## config.mk

```make
export PLATFORM = ihp-sg13g2
export DESIGN_NAME = mem_arbiter
export DESIGN_NICKNAME = d
export VERILOG_FILES = /design/src/rtl/cpu_pkg.sv /design/src/rtl/mem_arbiter.sv
export SDC_FILE = /design/constraint.sdc
export NUM_CORES = 1
export LEC_CHECK = 0
export BUFFER_PORTS_ARGS = -buffer_cell sg13g2_buf_4
export CAP_MARGIN = 5
export CORE_MARGIN = 24
export CORE_UTILIZATION = 22
export CTS_BUF_LIST = sg13g2_buf_8
export DETAILED_ROUTE_END_ITERATION = 7
export PLACE_DENSITY_LB_ADDON = 0.12
export SYNTH_ARGS = -nofsm -noshare
export SYNTH_HDL_FRONTEND = slang
export SYNTH_SLANG_ARGS = --single-unit
```

## constraint.sdc

```tcl
create_clock -name clk -period 0.9 [get_ports clk]
set_clock_uncertainty 0.2 [all_clocks]
set_input_delay 0.225 -clock clk [delete_from_list [all_inputs] [get_ports clk]]
set_output_delay 0.225 -clock clk [all_outputs]
set_load 0.02 [all_outputs]
```

## src/rtl/cpu_pkg.sv

```systemverilog
// Shared CPU definitions: requester owner encoding, default bus widths, opcodes.
package cpu_pkg;

    // Memory owner encoding used by the arbiter's round-robin state
    typedef enum logic {
        OWNER_I = 1'b0,
        OWNER_D = 1'b1
    } owner_e;

    localparam int unsigned ADDR_W_DEF = 8;
    localparam int unsigned DATA_W_DEF = 32;

    // Base opcode field values (instr[6:0])
    localparam logic [6:0] OPC_LOAD   = 7'b0000011;
    localparam logic [6:0] OPC_STORE  = 7'b0100011;
    localparam logic [6:0] OPC_OP_IMM = 7'b0010011;
    localparam logic [6:0] OPC_OP     = 7'b0110011;
    localparam logic [6:0] OPC_BRANCH = 7'b1100011;
    localparam logic [6:0] OPC_JAL    = 7'b1101111;
    localparam logic [6:0] OPC_JALR   = 7'b1100111;
    localparam logic [6:0] OPC_LUI    = 7'b0110111;
    localparam logic [6:0] OPC_AUIPC  = 7'b0010111;
    localparam logic [6:0] OPC_AMO    = 7'b0101111;

endpackage

```

## src/rtl/mem_arbiter.sv

```systemverilog
// Single-port memory arbiter between instruction fetch and load/store.
// Round-robin on contention, one access per cycle, data-side lock for atomics.
module mem_arbiter
    import cpu_pkg::*;
#(
    parameter int unsigned ADDR_W = ADDR_W_DEF,
    parameter int unsigned DATA_W = DATA_W_DEF
) (
    input  logic                clk,
    input  logic                resetn,
    // Fetch port
    input  logic                i_req,
    input  logic [ADDR_W-1:0]   i_addr,
    output logic                i_gnt,
    output logic                i_rvalid,
    output logic [DATA_W-1:0]   i_rdata,
    // Load/store port
    input  logic                d_req,
    input  logic                d_we,
    input  logic [DATA_W/8-1:0] d_wmask,
    input  logic [ADDR_W-1:0]   d_addr,
    input  logic [DATA_W-1:0]   d_wdata,
    input  logic                d_lock,
    output logic                d_gnt,
    output logic                d_rvalid,
    output logic [DATA_W-1:0]   d_rdata,
    // Memory side
    output logic                mem_en,
    output logic [DATA_W/8-1:0] mem_we,
    output logic [ADDR_W-1:0]   mem_addr,
    output logic [DATA_W-1:0]   mem_wdata,
    input  logic [DATA_W-1:0]   mem_rdata
);

    owner_e r_last_owner;
    logic   r_lock_active;
    logic   r_rv_i;
    logic   r_rv_d;

    logic   w_i_gnt;
    logic   w_d_gnt;

    // Grant decision: data wins when fetch idle, lock held, or fetch had the last turn
    always_comb begin
        w_i_gnt = 1'b0;
        w_d_gnt = 1'b0;
        if (resetn) begin
            w_d_gnt = d_req & (~i_req | r_lock_active | (r_last_owner == OWNER_I));
            w_i_gnt = i_req & ~r_lock_active & (~d_req | (r_last_owner == OWNER_D));
        end
    end

    // Memory command from the winner; a zero-mask store is an access with no writes
    always_comb begin
        mem_en    = w_i_gnt | w_d_gnt;
        mem_we    = '0;
        mem_addr  = i_addr;
        mem_wdata = d_wdata;
        if (w_d_gnt) begin
            mem_addr = d_addr;
            if (d_we) begin
                mem_we = d_wmask;
            end
        end
    end

    // Ownership, lock and read-return tracking; reset drops any in-flight read
    always_ff @(posedge clk) begin
        if (!resetn) begin
            r_last_owner  <= OWNER_D;
            r_lock_active <= 1'b0;
            r_rv_i        <= 1'b0;
            r_rv_d        <= 1'b0;
        end else begin
            if (w_i_gnt) begin
                r_last_owner <= OWNER_I;
            end else if (w_d_gnt) begin
                r_last_owner <= OWNER_D;
            end
            r_lock_active <= d_lock & (r_lock_active | w_d_gnt);
            r_rv_i        <= w_i_gnt;
            r_rv_d        <= w_d_gnt & ~d_we;
        end
    end

    assign i_gnt    = w_i_gnt;
    assign d_gnt    = w_d_gnt;
    assign i_rvalid = r_rv_i;
    assign d_rvalid = r_rv_d;
    assign i_rdata  = mem_rdata;
    assign d_rdata  = mem_rdata;

endmodule

```

After elaboration in Yosys (flattened, before gate mapping)
Cells that the tools add are included.
Widths: inputs -> output; s select.
{"block": "word_totals", "mem_bits_ro": 0, "in_bits": 90, "mem_bits_rw": 0, "n_memories": 0, "latchBits": 0, "ff_bits": 4}
{"block": "op_classes", "bitwise_logic": 15, "reduce_logical": 1, "eq_ne": 0, "order_cmp": 0, "muxes": 7, "add_sub_neg": 0, "div_mod_pow": 0, "n_mul": 0, "shifts": 0}
{"cell": "$mux 4", "count": 2}
{"cell": "$mux 8", "count": 1}
{"cell": "$and 1x1->1", "count": 5}
{"cell": "$not 1->1", "count": 5}
{"cell": "$or 1x1->1", "count": 5}
{"cell": "$mux 1", "count": 4}
{"cell": "$reduce_bool 2->1", "count": 1}

Longest topological paths before layout
Gate-level depths: netlist of run 1.
{"block": "depth", "word_depth": 7, "ltp_mapped": 4, "ltp_nobuf": 3}

Worst setup path before layout of run 1
OpenSTA, ideal clock, no wires.
{"block": "synth_timing", "kind": "in2out", "startpoint": "input port i_req", "endpoint": "output port mem_addr[0]", "required_ns": 0.475, "arrival_ns": 0.678, "path_slack_ns": -0.203, "n_path_buf": 1, "cell_stages": 4, "path_cell_list": "nand3b_1 nand3_1 buf_8 mux2_1"}
{"block": "synth_via", "elab_chain_len": 6}
{"element": "from (decl)", "line_no": "mem_arbiter.sv:12", "rtl": "input logic i_req,"}
{"element": "$not 1->1", "line_no": "mem_arbiter.sv:48", "rtl": "w_d_gnt = d_req & (~i_req | r_lock_active | (r_last_owner == OWNER_I));"}
{"element": "$or 1x1->1 (2 in a row)", "line_no": "mem_arbiter.sv:48"}
{"element": "$and 1x1->1", "line_no": "mem_arbiter.sv:48"}
{"element": "$mux 1", "line_no": "mem_arbiter.sv:47", "rtl": "if (resetn) begin"}
{"element": "$mux 8", "line_no": "mem_arbiter.sv:59", "rtl": "if (w_d_gnt) begin"}
{"element": "to (decl)", "line_no": "mem_arbiter.sv:30", "rtl": "output logic [ADDR_W-1:0] mem_addr,"}
Every way passes these cells.

Final worst setup path of run 1
{"block": "layout_timing", "startpoint": "register r_lock_active", "endpoint": "output port mem_addr[3]"}
{"block": "layout_via", "elab_chain_len": 5}
{"element": "from (decl)", "line_no": "mem_arbiter.sv:36", "rtl": "logic r_lock_active;"}
{"element": "from (signal assigned)", "line_no": "mem_arbiter.sv:80", "rtl": "r_lock_active <= d_lock & (r_lock_active | w_d_gnt);"}
{"element": "$or 1x1->1 (2 in a row)", "line_no": "mem_arbiter.sv:48"}
{"element": "$and 1x1->1", "line_no": "mem_arbiter.sv:48"}
{"element": "$mux 1", "line_no": "mem_arbiter.sv:47"}
{"element": "$mux 8", "line_no": "mem_arbiter.sv:59"}
Every way passes these cells.

==> results of run 1 <==
-- cell usage after synthesis --
cell type / n
nand2b_1: 1
mux2_1: 8
tiehi: 1
o21ai_1: 1
nor2b_1: 1
and3_1: 2
nand3b_1: 1
a21oi_1: 2
buf_1: 96
buf_8: 1
and2_1: 4
dfrbpq_1: 4
nor2_1: 3
and4_1: 1
nand3_1: 1
nand2_1: 2
inv_1: 2
-- layout by cell type (no fill, tap or decap) --
master	Yosys	routed
a21oi_1	2	2
and2_2	0	4
and3_1	2	1
and3_2	0	1
and4_1	1	1
buf_1	96	15
buf_2	0	2
buf_4	0	31
buf_8	1	15
dfrbpq_1	4	3
dfrbpq_2	0	1
inv_1	2	1
inv_2	0	1
mux2_2	0	8
nand2_1	2	2
nand2b_1	1	1
nand3_1	1	1
nand3b_1	1	1
nor2_1	3	2
nor2_2	0	1
nor2b_2	0	1
o21ai_1	1	1
tiehi	1	4
-- cell families after synthesis --
family	count (synthesis)
compound gates	3
buf+inv	99
flops	4
mux	8
other cells	1
simple gates	16
-- registers in the layout, indices dropped and copies added (netlist names) --
register / count
d_rvalid: 1
i_rvalid: 1
r_last_owner: 1
r_lock_active: 1
-- cell type report --
type                    instances  share of cell area
multi-input cells              27               0.232
inverters                       2             0.00833
flip-flops and latches          4               0.130
repair buffers                 60               0.564
tie cells                       4              0.0190
clock buffers                   3              0.0464
-- worst register-to-register path: cells and delay by family (launching register included) --
family                 cells  stage delay [ns]
flip-flops                 1             0.17
buffers and inverters      4             0.29
AND/OR/NAND/NOR            2             0.17
-- stage by stage --
step                 util  worst slack [ns]  cell area, µm²  hold WS [ns]  setup TNS (ns)
floorplan               -            -0.188            1310        0.0787           -1.92
global placement    0.239            -0.422            1290         0.166           -5.50
detailed placement  0.239            -0.421            1290         0.168           -5.50
CTS                 0.267            -0.449            1440        0.0565           -5.72
global route        0.282            -0.498            1520        0.0663           -6.71
finish              0.282            -0.423            1520        0.0598           -5.56
-- timing repair --
action / in CTS / in global routing
gates resized for setup: 7 / 10
pin swaps: 5 / 5
hold endpoints to repair: 0 / 0
setup buffers: 4 / 5
endpoints found under the setup margin: 16 / 17
-- metal layers --
metal,track usage,share of wire,up-vias
Metal1,-,-,250
Metal2,0.0458,0.43,225
Metal3,0.0533,0.54,31
Metal4,0.00479,0.029,0
Metal5,0,0,-
-- power by group --
group	internal, mW	total, mW	switching [mW]
Sequential	0.251	0.253	0.00255
Clock	0.244	0.314	0.0703
Combinational	0.168	0.255	0.0873
Total	0.662	0.823	0.160
-- how the worst min path moves through the flow --
stage / endpoint / startpoint / slack, ns / cells after the start
5_1_grt: r_lock_active$_SDFF_PN0_ / d_lock / 0.07 / 3
4_1_cts: r_lock_active$_SDFF_PN0_ / d_lock / 0.06 / 3
2_1_floorplan: r_lock_active$_SDFF_PN0_ / r_lock_active$_SDFF_PN0_ / 0.08 / 2
3_3_place_gp: r_lock_active$_SDFF_PN0_ / r_lock_active$_SDFF_PN0_ / 0.17 / 3
6_report: r_lock_active$_SDFF_PN0_ / d_lock / 0.06 / 3
3_5_place_dp: r_lock_active$_SDFF_PN0_ / r_lock_active$_SDFF_PN0_ / 0.17 / 3
==> results.yml, run 1 <==
status:
  status: "complete, but fails checks"
  violations: "negative setup slack"
place:
  dp_hpwl_um: 2680
  dp_cells: 92
  port_buffers: 42
  gp_congestion: 0.604
detailed_routing:
  wl_um: 3060
  vias: 506
  drt_first_iter_violations: 7
  drcViolationCount: 0
  wl_metal3_um: 1640
  first_pass_iters: 4
  dr_wl_metal4_um: 89
  wl_per_cell_um: 30.6
  wirelength_metal2_um: 1330
  ant_nets: 0
  detail_route.vias_per_cell: 5.06
clocking:
  cts_buffers: 3
  cts_tree: "done"
  clock-sinks: 4
  clockBufferDepth: 2
  clk_pin_slew_ns: 0.02
  clock_latency_ns: 0.12
  cts_root_buf: "buf_8"
  htreeDepth: 1
  hold_buffers: 0
synth:
  synth_compound_area_frac: 0.0216
  synthCells: 131
  ys.warnings.count: 1
  ys_seq_area_frac: 0.156
  synth.area.mux_share: 0.115
  syn_area_um2: 1260
  synth_comb_area_leader: "buffers and inverters"
  synth_seq_cells: 4
  synth_largest_type_area_fraction: 0.553
  synth_xor_area_frac: 0
  synth_top_area_cell: "buf_1"
  syn_area_per_cell_um2: 9.61
  yosys-top-cells-area: "buf_1 (55%), dfrbpq_1 (16%), mux2_1 (12%)"
  yosys.area_share.simple: 0.121
  yosysUniqueCellTypes: 17
timing:
  fanout_violations: 0
  relSlewSlack: 0.954
  slew_violations: 0
  tightest_slew_ns: 0.116
  final_hold_viol_count: 0
  fmax_mhz: 756
  fin_crit_sh: 1.47
  finalCriticalPeriod_ns: 1.32
  setup-violations-final: 17
  rsz0062_at_grt: "yes"
  setup_ws_ns: -0.423
critical_path:
  critPathTopFamily: "simple AND/OR/NAND/NOR gates"
  cp-endpoint: "mem_addr[3]"
  slowest_stage: "mux2_2"
  r2r-start: "r_lock_active$_SDFF_PN0_"
  r2r_cells: 6
  worstSetupEndpointType: "primary output"
  cp.arrival_ns: 0.90
  worstPathCellList: "nand3b_1 > nand3_1 > buf_2 > mux2_2 > buf_4"
  r2r_end: "i_rvalid$_SDFF_PN0_"
  reg2reg_slack_ns: -0.05
  path_buf_inv: 2
  crit_start: "r_lock_active$_SDFF_PN0_"
  worstPathRequired_ns: 0.47
  crit_cells: 5
  crit_path_max_fanout: 4
  critPathLaunchType: "flop"
  crit_type: "reg2out"
  cpPeakStageDelay_ns: 0.19
die:
  num_rows: 19
  start_util: 0.233
  io_pins: 203
  fp.dieH_um: 124
  tap_cells: 0
  die_w_um: 124
  die_area_um2: 15300
  core_area_um2: 5410
cells_and_area:
  multi_input_area_um2: 354
  regArea_um2: 198
  final_layout_size_suffix_gt1_frac: 0.650
  syn_to_final_growth_pct: 21.0
  fin_nets: 192
  n_fill_cell: 388
  final_cells: 100
  diodes: 0
power:
  power.leakage_nw: 257
  total_power_mw: 0.823
  ir_drop_uv: 5030
  powerDensity_nw_per_um2: 540
global_routing:
  grt.overflow.total: 0
  grt_max_degree: 6
  grt_pass1_vias: 562
  grt.total_usage: 0.0262
  antenna_found_initial: 0
  grt_pass1_wl_um: 4150
job:
  drv_cap: 0
worst_hold_path:
  hold_class: "in2reg"
(Power assumes the default switching activity.)
==> run 2, diff against run 1 <==
CORE_UTILIZATION = 24   (was 22)
clock period = 1.3 ns   (was 0.9 ns; I/O delays follow)
==> run 2 against run 1 <==
The flow still finishes with violations (negative setup slack). Die area shrank 5.1%. Sequential cell count is the same. Sequential share of layout area shrank 0.68 points. Global-route usage grew 0.42 points. Clock power shrank 32%. Design area grew 4.5%. Register-to-register slack gained 0.40 ns. Setup slack gained 0.26 ns. Final cell count grew 1.0%. Non-clock buffer count grew 1. Routed wire length grew 9.5%. Critical path type is now in2out. Critical endpoint is now mem_addr[6].
==> results.yml, run 2 (same netlist as run 1, synthesis figures left out) <==
status:
  status: "complete, but fails checks"
  violations: "negative setup slack"
clocking:
  clockBufferDepth: 2
  hold_buffers: 0
  htreeDepth: 1
  clock-sinks: 4
  cts_tree: "done"
  clock_latency_ns: 0.12
  clk_pin_slew_ns: 0.02
  cts_buffers: 3
  cts_root_buf: "buf_8"
detailed_routing:
  first_pass_iters: 2
  detail_route.vias_per_cell: 5.06
  wl_metal3_um: 1860
  wl_um: 3350
  drt_first_iter_violations: 18
  vias: 511
  drcViolationCount: 0
  ant_nets: 0
  wl_per_cell_um: 33.2
  dr_wl_metal4_um: 37
  wirelength_metal2_um: 1460
cells_and_area:
  diodes: 0
  syn_to_final_growth_pct: 26.5
  fin_nets: 193
  final_layout_size_suffix_gt1_frac: 0.584
  final_common_cell: "buf_4"
  final_cell_mix: "buf_4 (27), buf_8 (19), buf_1 (16), mux2_2 (8)"
  fin_area_um2: 1590
global_routing:
  grt_pass1_wl_um: 4430
  grt.total_usage: 0.0304
  grt.overflow.total: 0
  grt_max_degree: 9
  antenna_found_initial: 0
  grt_pass1_vias: 550
power:
  powerDensity_nw_per_um2: 363
  p_seq_frac: 0.302
  combPwrFrac: 0.331
  switchingPower_mw: 0.108
  power.leakage_nw: 225
  total_power_mw: 0.578
  internal_power_mw: 0.470
  pwr-share-clk: 0.367
  ir_drop_uv: 2660
  switching_share: 0.187
critical_path:
  worstPathRequired_ns: 0.77
  cpPeakStageDelay_ns: 0.19
  crit_path_frequent_cell: "buf_8"
  r2r_cells: 5
  worstPathCellList: "buf_16 > nand3b_1 > nand3_1 > buf_8 > mux2_2 > buf_8"
  crit_type: "in2out"
  slowest_stage: "mux2_2"
  critPathLaunchType: "input port"
  r2r-start: "r_last_owner$_SDFFE_PN1P_"
  crit_start: "i_req"
  worstSetupEndpointType: "primary output"
  cp.arrival_ns: 0.94
  crit_path_max_fanout: 8
die:
  core_area_um2: 4900
  start_util: 0.257
  io_pins: 203
  num_rows: 18
  fp.dieH_um: 120
  tap_cells: 0
  die_area_um2: 14500
  die_w_um: 120
worst_hold_path:
  min_from: "d_we"
  hold_class: "in2reg"
  hold_depth: 2
timing:
  hold_ws_ns: 0.148
  fanout_violations: 0
  setup_ws_ns: -0.166
  fmax_mhz: 682
  tightest_slew_ns: 0.128
  final_hold_viol_count: 0
  relSlewSlack: 0.949
  setup-violations-final: 15
  rsz0062_at_grt: "yes"
  finalCriticalPeriod_ns: 1.47
  fin_crit_sh: 1.13
  slew_violations: 0
place:
  gp_congestion: 0.624
  place_area_um2: 1280
  dp_hpwl_um: 3000
  port_buffers: 42
  pre_cts_ws_ns: -0.239
job:
  drv_cap: 0
-- run 2: cell type report --
class | instances | area [µm²]
fillers | 334 | 3310
repair buffers | 61 | 940
multi-input cells | 27 | 345
flip-flops and latches | 4 | 196
clock buffers | 3 | 70.8
tie cells | 4 | 29.0
inverters | 2 | 12.7
-- run 2: final timing paths --
path,endpoint,slack [ns]
worst min register to register,r_lock_active$_SDFF_PN0_,0.16
worst max-delay path,mem_addr[6],-0.17
worst min-delay path,d_rvalid$_SDFF_PN0_,0.15
worst max register to register,r_last_owner$_SDFFE_PN1P_,0.35
-- run 2: through the flow --
stage	setup TNS [ns]	utilization	std cells
2_1_floorplan	0	-	134
3_3_place_gp	-2.51	0.261	91
3_5_place_dp	-2.58	0.261	91
4_1_cts	-1.94	0.315	98
5_1_grt	-2.89	0.325	101
6_report	-1.98	0.325	101
-- run 2: critical path: cells and delay by family --
kind | cells | cell delay, ns
buf+inv | 3 | 0.24
mux | 1 | 0.19
simple gates | 2 | 0.19
-- run 2: routing by layer --
| layer | share of wire | GRT usage | vias to the layer above |
|---|---|---|---|
| Metal1 | - | - | 252 |
| Metal2 | 0.43 | 0.0551 | 237 |
| Metal3 | 0.55 | 0.0616 | 22 |
| Metal4 | 0.011 | 0.00396 | 0 |
| Metal5 | 0 | 0 | - |
-- run 2: power by group through the flow --
stage	Sequential (mW)	Clock [mW]	Combinational (mW)
finish	0.175	0.212	0.191
global route	0.175	0.225	0.203
CTS	0.174	0.216	0.186
detailed placement	0.175	0	0.151
global placement	0.175	0	0.151
floorplan	0.177	0	0.207
-- run 2: repair_timing --
item	4_1_cts	5_1_grt
pin swaps	7	2
setup buffers	4	3
endpoints found under the hold margin	0	0
gates resized for setup	19	4
setup endpoints to repair	15	15
